File: src/rtl/ccff_loader.sv
// ccff_loader
// Bitstream loader for the configuration flop chain. Accepts configuration
// words over a valid/ready handshake and serialises each one MSB-first onto
// the chain head. It issues one shift strobe per bit and stops after exactly
// CHAIN_LEN bits.
//
// Ports:
//   ck          system clock (shared with the chain flops)
//   rst_n       asynchronous active-low reset
//   start       one-cycle pulse that begins a load (honoured in idle/done only)
//   abort       synchronous abort; highest priority, returns to idle
//   in_data     configuration word (DATA_W bits)
//   in_valid    upstream word valid
//   in_ready    loader can accept a word (high only while fetching)
//   ccff_head   serial bit into the chain head (registered)
//   ccff_shift  chain shift enable; the chain captures ccff_head when high
//   busy        load in progress
//   done        chain fully loaded; held until the next start or reset
module ccff_loader #(
  parameter int CHAIN_LEN = 64,
  parameter int DATA_W    = 8
) (
  input  logic              ck,
  input  logic              rst_n,
  input  logic              start,
  input  logic              abort,
  input  logic [DATA_W-1:0] in_data,
  input  logic              in_valid,
  output logic              in_ready,
  output logic              ccff_head,
  output logic              ccff_shift,
  output logic              busy,
  output logic              done
);

  localparam int BW = $clog2(CHAIN_LEN + 1);
  localparam int WW = $clog2(DATA_W + 1);

  typedef enum logic [1:0] {
    st_idle,
    st_fetch,
    st_shift,
    st_done
  } state_t;

  state_t            state_reg;
  logic [BW-1:0]     bitcnt_reg;
  logic [WW-1:0]     wcnt_reg;
  logic [DATA_W-1:0] sr_reg;

  logic [DATA_W-1:0] sr_shl;
  logic [31:0]       rem_bits;
  logic [WW-1:0]     wcnt_load;
  logic              last_bit;

  assign sr_shl = sr_reg << 1;

  // Bits still owed to the chain decide how much of the next word is used;
  // on a partial last word only its top bits are shifted out.
  always_comb begin
    rem_bits  = 32'(CHAIN_LEN) - 32'(bitcnt_reg);
    wcnt_load = WW'(DATA_W);
    if (rem_bits < 32'(DATA_W)) begin
      wcnt_load = WW'(rem_bits);
    end
  end

  assign last_bit = ((32'(bitcnt_reg) + 32'd1) == 32'(CHAIN_LEN));

  always_ff @(posedge ck or negedge rst_n) begin
    if (!rst_n) begin
      state_reg  <= st_idle;
      bitcnt_reg <= '0;
      wcnt_reg   <= '0;
      sr_reg     <= '0;
      in_ready   <= 1'b0;
      ccff_head  <= 1'b0;
      ccff_shift <= 1'b0;
      busy       <= 1'b0;
      done       <= 1'b0;
    end else if (abort) begin
      state_reg  <= st_idle;
      bitcnt_reg <= '0;
      wcnt_reg   <= '0;
      sr_reg     <= '0;
      in_ready   <= 1'b0;
      ccff_head  <= 1'b0;
      ccff_shift <= 1'b0;
      busy       <= 1'b0;
      done       <= 1'b0;
    end else begin
      case (state_reg)
        st_idle, st_done: begin
          if (start) begin
            state_reg  <= st_fetch;
            bitcnt_reg <= '0;
            busy       <= 1'b1;
            done       <= 1'b0;
            in_ready   <= 1'b1;
          end
        end

        st_fetch: begin
          // in_ready is known high in this state, so in_valid completes
          // the handshake.
          if (in_valid) begin
            state_reg  <= st_shift;
            sr_reg     <= in_data;
            wcnt_reg   <= wcnt_load;
            in_ready   <= 1'b0;
            ccff_shift <= 1'b1;
            // Head is a flop, so preload it with the first bit to be shifted.
            ccff_head  <= in_data[DATA_W-1];
          end
        end

        st_shift: begin
          sr_reg     <= sr_shl;
          bitcnt_reg <= bitcnt_reg + BW'(1);
          wcnt_reg   <= wcnt_reg - WW'(1);
          if (wcnt_reg == WW'(1)) begin
            ccff_shift <= 1'b0;
            ccff_head  <= 1'b0;
            if (last_bit) begin
              state_reg <= st_done;
              busy      <= 1'b0;
              done      <= 1'b1;
              sr_reg    <= '0;
            end else begin
              state_reg <= st_fetch;
              in_ready  <= 1'b1;
            end
          end else begin
            ccff_head <= sr_shl[DATA_W-1];
          end
        end

        default: begin
          state_reg <= st_idle;
        end
      endcase
    end
  end

endmodule

File: config.mk
export PLATFORM = ihp-sg13g2
export DESIGN_NAME = ccff_loader
export DESIGN_NICKNAME = d
export VERILOG_FILES = /design/src/rtl/ccff_loader.sv
export SDC_FILE = /design/constraint.sdc
export NUM_CORES = 1
export LEC_CHECK = 0
export BUFFER_PORTS_ARGS = -buffer_cell sg13g2_buf_2
export CAP_MARGIN = 20
export CORE_MARGIN = 20
export CORE_UTILIZATION = 60
export CTS_CLUSTER_SIZE = 8
export DETAILED_ROUTE_END_ITERATION = 10
export GPL_TIMING_DRIVEN = 0
export PLACE_DENSITY = 0.79
export RECOVER_POWER = 100
export SLEW_MARGIN = 20
export SYNTH_ARGS = -nofsm -noshare
export SYNTH_HDL_FRONTEND = slang
export SYNTH_SLANG_ARGS = --single-unit
File: constraint.sdc
create_clock -name ck -period 1.65 [get_ports ck]
set_input_delay 0.0825 -clock ck [delete_from_list [all_inputs] [get_ports ck]]
set_output_delay 0.0825 -clock ck [all_outputs]
set_load 0.02 [all_outputs]
==> results of run 1 <==
[power by group through the flow]
stage | registers, mW | clock network (mW) | logic (mW)
after CTS | 0.886 | 0.200 | 0.176
after global routing | 0.887 | 0.226 | 0.187
after detailed placement | 0.904 | 0 | 0.175
final | 0.886 | 0.195 | 0.168
after floorplan | 0.906 | 0 | 0.104
after global placement | 0.902 | 0 | 0.158
[per-layer routing]
metal	vias to the layer above	track usage	share of wire
Metal4	2	0.0008703	0.061
Metal3	63	0.1044	0.43
Metal5	-	0	0.0019
Metal1	731	-	-
Metal2	671	0.1958	0.51
[cell families after synthesis]
kind of cell	synth area share
AO/OA/AOI/OAI	0.2004
XOR/XNOR	0.01069
buffers and inverters	0.06079
flip-flops	0.4509
multiplexers	0.006680
AND/OR/NAND/NOR	0.2705
[tightest hold or removal path, delay by kind of cell]
kind / cells / cell delay, ns
buffers and inverters: 1 / 0.06
AOI/OAI and AO/OA: 1 / 0.05
and+or+nand+nor: 1 / 0.03
[cell usage after synthesis (all sizes together)]
cell type | count | area, um^2
nor2b | 4 | 39.92
o21ai | 34 | 308.4
buf | 9 | 116.1
a221oi | 3 | 43.55
nand3b | 3 | 38.10
or2 | 1 | 9.072
xnor2 | 1 | 14.52
dfrbpq | 25 | 1225
or3 | 3 | 38.10
nor4 | 2 | 21.77
inv | 9 | 48.99
nand4 | 2 | 21.77
and3 | 9 | 114.3
nand3 | 13 | 117.9
mux2 | 1 | 18.14
nor3 | 6 | 61.69
nor2 | 18 | 134.3
xor2 | 1 | 14.52
and2 | 1 | 9.072
a21oi | 9 | 81.65
a21o | 7 | 88.91
nand2 | 11 | 83.46
nand2b | 5 | 45.36
a22oi | 2 | 21.70
[through the flow]
stage	cells	hold WS, ns	util
after floorplan	179	0.1795	-
after global placement	196	0.2535	0.6695
after detailed placement	211	0.2703	0.6949
after CTS	219	0.03221	0.7093
after global routing	219	0.008802	0.6987
final	219	0.03676	0.6987
[final cells by class]
cell class	instances	area, um^2
plain buffers	9	97.98
clock buffers	5	45.36
clock inverters	3	16.33
fillers	212	1292
inverters	9	48.99
multi-input cells	136	1308
flip-flops and latches	25	1225
repair buffers	32	254.0
[final timing paths]
path                                          start                       end  slack, ns  depth (start not counted)
max reg2reg                state_reg[0]$_DFFE_PN0P_  state_reg[1]$_DFFE_PN0P_       0.20                          8
min in group asynchronous                     rst_n          done$_DFFE_PN0P_       0.29                          3
max                        state_reg[0]$_DFFE_PN0P_  state_reg[1]$_DFFE_PN0P_       0.20                          8
min                                      in_data[0]     sr_reg[0]$_DFFE_PN0P_       0.04                          3
min reg2reg                   ccff_head$_DFFE_PN0P_     ccff_head$_DFFE_PN0P_       0.32                          2
max in group asynchronous                     rst_n      in_ready$_DFFE_PN0P_       1.19                          3
==> flow_summary_export.csv, run 1 <==
group,metric,value,unit
global_routing,grt_pass1_vias,1465,
timing,drv_fanout,0,
floorplanning,core,0.004287,mm^2
global_routing,grt_pass1_wl,9014,um
worst_setup_path,crit_path_start_kind,"register",
power_and_ir_drop,ir_worst_vdd,3.045,mV
synthesis,ys_ff_latch,25,
timing,period_needed,1.449,ns
synthesis,syn_area,0.002716,mm^2
floorplanning,die_w,107.3,um
cts,cts_inserted_buffers,5,
floorplanning,start_util,0.6335,
cts,clkTransAtPathRegs,0.08,ns
cts,cts.sinks,25,
timing,fmax,690.2,MHz
cts,clockBufferDepth,2,
power_and_ir_drop,p_total,1.249,mW
cts,clock-root-buffer,"buf_2",
power_and_ir_drop,intPower,999.3,uW
cells_and_area,final_common_cell,"o21ai_1",
global_routing,gr-total-overflow,0,
timing,worst_pin_slew,0.2539,ns
floorplanning,io_pins,18,
job,timing.max_cap.violations,0,
timing,tns,0,ns
placed_design,postPlaceCellArea,0.002979,mm^2
synthesis,synth_seq_area_share,0.4509,
synthesis,ys_warn_count,1,
worst_setup_path,slowest_stage,"dfrbpq_1",
floorplanning,std_cell_rows,17,
placed_design,dp_hpwl,4202,um
cts,htree_levels,2,
route,dr_wl_metal4,328,um
timing,maxSlewViolCount,0,
power_and_ir_drop,swShare,0.2000,
route,routed_wl,5377,um
cells_and_area,nNetsFinal,231,
hold_path,hold_class,"in -> reg",
cts,cts_setup_buffers,0,
floorplanning,dieArea,0.01151,mm^2
worst_setup_path,path_cells,"buf_1, buf_1, nand3b_1, buf_8, buf_1, buf_4, buf_1, a221oi_1",
synthesis,syn_avg_cell_area,15.17,um^2
timing,relSlewSlack,0.8987,
route,num_vias,1467,
timing,rsz0062_at_grt,"false",
route,drc,0,
timing,finalCritPeriodShare,0.8780,
global_routing,grt_max_degree,9,
route,firstDrtPassIters,4,
power_and_ir_drop,leakagePower,94.07,nW
floorplanning,nWellTaps,0,
worst_setup_path,cp_common_cell,"buf_1",
route,wire_per_inst,24.55,um
cells_and_area,diodes,0,
timing,fin_skew,0.006848,ns
worst_setup_path,arrival,1.52,ns
placed_design,io_buffers,17,
timing,hold_viol,0,
cells_and_area,final_area,0.002996,mm^2
route,wl_metal2,2728,um
power_and_ir_drop,power.density,417.1,mW/mm^2
synthesis,netlist_instances,179,
route,route.metal3.wl,2310,um
cts,clk_latency,0.21,ns
status,status,"finished clean",
global_routing,antenna_found_initial,0,
floorplanning,die_h,107.3,um
cells_and_area,final_cell_mix,"o21ai_1 (34), buf_1 (25), dfrbpq_1 (25)",
cts,cts_tree,"built",
worst_setup_path,critPathKind,"reg -> reg",
worst_setup_path,cp_data_required_time,1.72,ns
global_routing,track_usage,0.07225,
worst_setup_path,cp_num_buf_inv,6,
timing,final.setup.worst_slack,0.2012,ns
placed_design,gp_congestion,0.4879,
route,route.antenna.remaining_nets,0,
worst_setup_path,cp_max_fo,8,
synthesis,synth.distinct_cells,31,
synthesis,syn_nets,192,
worst_setup_path,critPathTopFamily,"buffers and inverters",
power_and_ir_drop,p_comb_frac,0.134,
route,first_iter_violations,154,
power_and_ir_drop,seqPwrFrac,0.709,
worst_setup_path,slowest_delay,0.20,ns
route,vias_per_cell,6.699,
power_and_ir_drop,clockPowerShare,0.156,
cts,post_cts_resized,0,
cts,hold_buffers,0,
placed_design,dp_slack,0.2336,ns
cells_and_area,drive_above_1_share,0.09589,
cells_and_area,area_growth,10.29,%
worst_setup_path,endpoint_kind,"register",
timing,final-setup-viol-count,0,
power_and_ir_drop,p_switching,249.9,uW
(Power assumes the default switching activity.)
==> run 2, diff against run 1 <==
- ABC_AREA: unset -> 1
- CELL_PAD_IN_SITES_DETAIL_PLACEMENT: unset -> 1
- CELL_PAD_IN_SITES_GLOBAL_PLACEMENT: unset -> 1
- CORE_UTILIZATION: 60 -> 48
- PLACE_DENSITY: 0.79 -> 0.82
==> flow_summary_export.csv, run 2 <==
group,metric,value,unit
cells_and_area,diodes,0,
power_and_ir_drop,power.density,667.0,mW/mm^2
timing,relSlewSlack,0.8642,
cells_and_area,nFillCells,365,
synthesis,synth_common_cells,"nand2_1 (42), dfrbpq_1 (25), inv_1 (20)",
synthesis,ys_warn_count,1,
worst_setup_path,crit-reg2reg-launch,"state_reg[0]$_DFFE_PN0P_",
cts,post_cts_resized,0,
timing,fin_skew,0.005749,ns
cts,hold_buffers,0,
synthesis,yosys.area.top_type,"dfrbpq_1",
timing,tns,0,ns
hold_path,min_from,"in_data[0]",
synthesis,synth.distinct_cells,17,
cells_and_area,nNetsFinal,226,
timing,maxSlewViolCount,0,
cts,clkTransAtPathRegs,0.05,ns
global_routing,grt_pass1_vias,1446,
worst_setup_path,arrival,1.39,ns
cts,clk_latency,0.20,ns
timing,hold_viol,0,
cts,clock-root-buffer,"buf_4",
cells_and_area,area_growth,10.06,%
power_and_ir_drop,p_switching,526.3,uW
power_and_ir_drop,clockPowerShare,0.137,
route,wl_metal2,2712,um
hold_path,min_to,"sr_reg[0]$_DFFE_PN0P_",
global_routing,track_usage,0.06150,
power_and_ir_drop,ir_worst_vdd,5.444,mV
cells_and_area,final_cell_mix,"nand2_1 (46), inv_1 (26), dfrbpq_1 (25)",
placed_design,place_inst,206,
power_and_ir_drop,p_comb_frac,0.252,
hold_path,hold_depth,3,
floorplanning,start_util,0.5155,
power_and_ir_drop,seqPwrFrac,0.611,
route,num_vias,1290,
timing,worst_pin_slew,0.3405,ns
route,dr_wl_metal4,94,um
route,first_iter_violations,53,
power_and_ir_drop,leakagePower,122.0,nW
global_routing,grt_pass1_wl,8575,um
floorplanning,std_cell_rows,18,
hold_path,hold_class,"in -> reg",
cells_and_area,seqCellArea,0.001225,mm^2
route,route.antenna.remaining_nets,0,
synthesis,netlist_instances,182,
global_routing,gr-total-overflow,0,
cts,cts_inserted_buffers,5,
timing,finalCritPeriodShare,0.7996,
worst_setup_path,cp_data_required_time,1.72,ns
synthesis,ys_ff_latch,25,
job,timing.max_cap.violations,0,
synthesis,synth_seq_area_share,0.4818,
route,routed_wl,5078,um
synthesis,syn_avg_cell_area,13.97,um^2
cts,clockBufferDepth,2,
cells_and_area,multi_input_area,0.001132,mm^2
cts,htree_levels,2,
cells_and_area,instances_no_fill,214,
cells_and_area,final_common_cell,"nand2_1",
placed_design,gp_congestion,0.4934,
route,highest_layer,"Metal5",
cts,cts_tree,"built",
synthesis,synth_top_flop_cell,"dfrbpq_1",
timing,final-setup-viol-count,0,
timing,period_needed,1.319,ns
timing,fmax,758.0,MHz
floorplanning,io_pins,18,
floorplanning,dieArea,0.01272,mm^2
global_routing,grt_max_degree,9,
synthesis,yosysMostFrequentCell,"nand2_1",
worst_setup_path,r2r-end,"sr_reg[5]$_DFFE_PN0P_",
route,vias_per_cell,6.028,
floorplanning,core,0.004932,mm^2
cts,cts_setup_buffers,0,
synthesis,synth_top_area_frac,0.4818,
floorplanning,die_h,112.8,um
synthesis,syn_nets,195,
route,firstDrtPassIters,4,
synthesis,syn_area,0.002542,mm^2
route,route.metal3.wl,2234,um
power_and_ir_drop,swShare,0.2820,
status,status,"finished clean",
cts,cts.sinks,25,
synthesis,ys_top_cells_by_area,"dfrbpq_1 (48%), nand2_1 (12%), nand3_1 (6.8%)",
worst_setup_path,endpoint_kind,"register",
timing,drv_fanout,0,
power_and_ir_drop,intPower,1.340,mW
route,wire_per_inst,23.73,um
floorplanning,die_w,112.8,um
timing,rsz0062_at_grt,"false",
worst_setup_path,reg2regPathDepth,8,
worst_setup_path,crit_path_start_kind,"register",
placed_design,dp_hpwl,3984,um
cells_and_area,drive_above_1_share,0.1355,
worst_setup_path,cp_max_fo,8,
worst_setup_path,r2r_slack,0.33,ns
placed_design,io_buffers,17,
global_routing,antenna_found_initial,0,
worst_setup_path,critPathKind,"reg -> reg",
route,drc,0,
floorplanning,nWellTaps,0,
==> run 2: cell types whose count changed after synthesis, sizes merged, moves of 4 or more <==
cell,delta
nand2,+38
nand2b,-5
a21oi,+9
buf,-7
nand3,+6
inv,+14
and3,-9
o21ai,-18
a21o,-7
nor2,+4
==> run 2: metrics by stage <==
step | area, um^2 | hold slack, ns | setup slack (ns) | util | power (mW)
global route | 2798 | 0.04343 | 0.1913 | 0.5673 | 1.984
finish | 2798 | 0.05742 | 0.3307 | 0.5673 | 1.866
CTS | 2836 | 0.04914 | 0.3702 | 0.5751 | 1.902
floorplan | 2542 | 0.1795 | 0.7446 | - | 1.475
detailed placement | 2747 | 0.2607 | 0.3914 | 0.5570 | 1.642
global placement | 2696 | 0.2571 | 0.5510 | 0.5467 | 1.599
==> run 2: how the worst max path moves through the flow <==
stage / from / end / slack (ns) / cells after the start
6_report: state_reg[0]$_DFFE_PN0P_ / sr_reg[5]$_DFFE_PN0P_ / 0.33 / 8
5_1_grt: state_reg[0]$_DFFE_PN0P_ / sr_reg[5]$_DFFE_PN0P_ / 0.19 / 8
4_1_cts: state_reg[1]$_DFFE_PN0P_ / sr_reg[5]$_DFFE_PN0P_ / 0.37 / 6
3_5_place_dp: state_reg[1]$_DFFE_PN0P_ / sr_reg[5]$_DFFE_PN0P_ / 0.39 / 6
3_3_place_gp: bitcnt_reg[0]$_DFFE_PN0P_ / busy$_DFFE_PN0P_ / 0.55 / 7
2_1_floorplan: bitcnt_reg[0]$_DFFE_PN0P_ / busy$_DFFE_PN0P_ / 0.74 / 7
==> run 2: power groups by stage <==
stage / Combinational (mW) / Sequential, mW / Clock (mW)
3_3_place_gp: 0.455 / 1.14 / 0
3_5_place_dp: 0.487 / 1.15 / 0
4_1_cts: 0.492 / 1.14 / 0.267
6_report: 0.470 / 1.14 / 0.256
2_1_floorplan: 0.323 / 1.15 / 0
5_1_grt: 0.540 / 1.15 / 0.296
==> run 2: routing by layer <==
| metal | vias up | track usage |
|---|---|---|
| Metal5 | - | 0 |
| Metal4 | 4 | 0 |
| Metal3 | 22 | 0.09684 |
| Metal2 | 595 | 0.1569 |
| Metal1 | 669 | - |
==> run 2: cells by family after synthesis <==
kind of cell,synth area share
compound gates,0.1256
xor+xnor,0.01142
buf+inv,0.06424
flops,0.4818
simple gates,0.3169
==> run 2: final cells by class <==
class,instances,area share
Sequential cell,25,0.4377
Multi-Input combinational cell,132,0.4047
Timing Repair Buffer,24,0.07004
Inverter,23,0.04475
Clock buffer,5,0.02594
Buffer,2,0.01102
Clock inverter,3,0.005837
==> run 2: critical path: stages (launching register included) <==
cell and delay, ns:
dfrbpq_1 0.21, inv_1 0.10, nor3_2 0.21, nand2_1 0.11, nand2_1 0.14, buf_8 0.11
buf_1 0.16, a21oi_1 0.07, a21oi_1 0.09
==> run 3, diff against run 2 <==
- CORE_UTILIZATION: 48 -> 40
- PLACE_DENSITY: 0.82 -> 0.72
- clock period: 1.65 -> 1.1 ns (I/O delays scaled with it)
==> flow_summary_export.csv, run 3 (synthesis results as in run 2) <==
group,metric,value,unit
status,status,"finished clean",
timing,hold_viol,0,
cells_and_area,final_area,0.002892,mm^2
placed_design,dp_hpwl,4120,um
cts,clkTransAtPathRegs,0.05,ns
timing,finalCritPeriodShare,0.9612,
route,dr_wl_metal4,27,um
power_and_ir_drop,p_total,2.894,mW
timing,drv_fanout,0,
route,firstDrtPassIters,4,
power_and_ir_drop,swShare,0.2901,
cells_and_area,drive_above_1_share,0.2146,
cells_and_area,area_growth,13.78,%
global_routing,grt_pass1_wl,8560,um
route,drc,0,
power_and_ir_drop,leakagePower,180.7,nW
route,wl_metal2,2982,um
global_routing,grt_max_degree,9,
cells_and_area,final_common_cell,"nand2_1",
power_and_ir_drop,power.density,1001,mW/mm^2
worst_setup_path,cp_data_required_time,1.19,ns
timing,fin_skew,0.008822,ns
cts,clk_latency,0.21,ns
worst_setup_path,arrival,1.15,ns
cts,clock-root-buffer,"buf_4",
route,route.antenna.remaining_nets,0,
placed_design,postPlaceCellArea,0.002740,mm^2
placed_design,io_buffers,17,
timing,final-setup-viol-count,0,
cells_and_area,final_cell_mix,"nand2_1 (44), inv_1 (23), dfrbpq_1 (22)",
route,routed_wl,5394,um
floorplanning,dieArea,0.01433,mm^2
timing,maxSlewViolCount,0,
placed_design,gp_congestion,0.4925,
worst_setup_path,critPathKind,"reg -> reg",
placed_design,place_inst,205,
cts,htree_levels,2,
power_and_ir_drop,ir_worst_vdd,9.911,mV
floorplanning,die_h,119.7,um
power_and_ir_drop,clockPowerShare,0.136,
route,vias_per_cell,5.945,
power_and_ir_drop,seqPwrFrac,0.596,
cts,cts_inserted_buffers,5,
cells_and_area,instances_no_fill,219,
floorplanning,nWellTaps,0,
worst_setup_path,endpoint_kind,"register",
global_routing,grt_pass1_vias,1419,
cts,cts_tree,"built",
timing,rsz0062_at_grt,"true",
timing,fmax,945.8,MHz
cells_and_area,nNetsFinal,231,
cts,clockBufferDepth,2,
floorplanning,die_w,119.7,um
cts,cts.sinks,25,
route,first_iter_violations,74,
timing,worst_pin_slew,0.2504,ns
power_and_ir_drop,p_switching,839.7,uW
worst_setup_path,cp_max_fo,5,
timing,period_needed,1.057,ns
floorplanning,start_util,0.4245,
route,num_vias,1302,
route,wire_per_inst,24.63,um
worst_setup_path,crit_path_start_kind,"register",
timing,relSlewSlack,0.9001,
cells_and_area,diodes,0,
cells_and_area,finish.utilization,0.4830,
global_routing,gr-total-overflow,0,
floorplanning,std_cell_rows,20,
floorplanning,core,0.005988,mm^2
route,route.metal3.wl,2384,um
cts,hold_buffers,0,
global_routing,track_usage,0.05524,
power_and_ir_drop,p_comb_frac,0.268,
hold_path,hold_class,"in -> reg",
power_and_ir_drop,intPower,2.054,mW
global_routing,antenna_found_initial,0,
job,timing.max_cap.violations,0,
floorplanning,io_pins,18,
-- run 3: layout make-up --
class	count	area (um^2)
Timing Repair Buffer	29	252.2
Inverter	23	134.3
Clock buffer	5	72.58
Fill cell	452	3095
Buffer	2	32.66
Multi-Input combinational cell	132	1154
Clock inverter	3	16.33
Sequential cell	25	1230
-- run 3: routing by layer --
metal	share of wire	vias to the layer above	track usage
Metal1	-	687	-
Metal2	0.55	605	0.1444
Metal3	0.44	10	0.08426
Metal4	0.0050	0	0
Metal5	0	-	0
-- run 3: final timing paths --
| kind | start | depth (start not counted) | slack [ns] | to |
|---|---|---|---|---|
| worst max-delay path | wcnt_reg[0]$_DFFE_PN0P_ | 9 | 0.04 | in_ready$_DFFE_PN0P_ |
| worst min-delay path | in_data[0] | 3 | 0.06 | sr_reg[0]$_DFFE_PN0P_ |
| worst max register to register | wcnt_reg[0]$_DFFE_PN0P_ | 9 | 0.04 | in_ready$_DFFE_PN0P_ |
| worst min register to register | busy$_DFFE_PN0P_ | 2 | 0.29 | busy$_DFFE_PN0P_ |
| max in group asynchronous | rst_n | 4 | 0.35 | sr_reg[2]$_DFFE_PN0P_ |
| min in group asynchronous | rst_n | 2 | 0.16 | wcnt_reg[3]$_DFFE_PN0P_ |
-- run 3: stage by stage --
stage | setup TNS, ns | hold slack, ns | setup slack [ns]
after floorplan | 0 | 0.1520 | 0.1946
after global placement | -0.002793 | 0.2309 | -0.002250
after detailed placement | -1.610 | 0.2612 | -0.1669
after CTS | 0 | 0.04649 | 0.05425
after global routing | -0.05864 | 0.04685 | -0.05039
final | 0 | 0.05688 | 0.04270
-- run 3: worst max-delay path, cell delays in order, from the launching register on --
cell and delay (ns):
dfrbpq_1 0.24, inv_1 0.09, nor2_1 0.08, nand2_1 0.09, nand2_2 0.06, nand2_1 0.10, nor2_2 0.12, nand2_1 0.08
nand2_1 0.05, nand2_1 0.04
-- run 3: power groups by stage --
stage               logic, mW  clock network [mW]  registers (mW)
floorplan               0.484                   0            1.73
global placement        0.687                   0            1.72
detailed placement      0.738                   0            1.73
CTS                     0.771               0.409            1.72
global route            0.861               0.444            1.74
finish                  0.775               0.395            1.72
-- run 3: repair_timing --
action	4_1_cts	5_1_grt
gates resized for setup	4	7
pin swaps	4	1
setup buffers	6	0
endpoints found under the setup margin	17	9
gates cloned	0	0
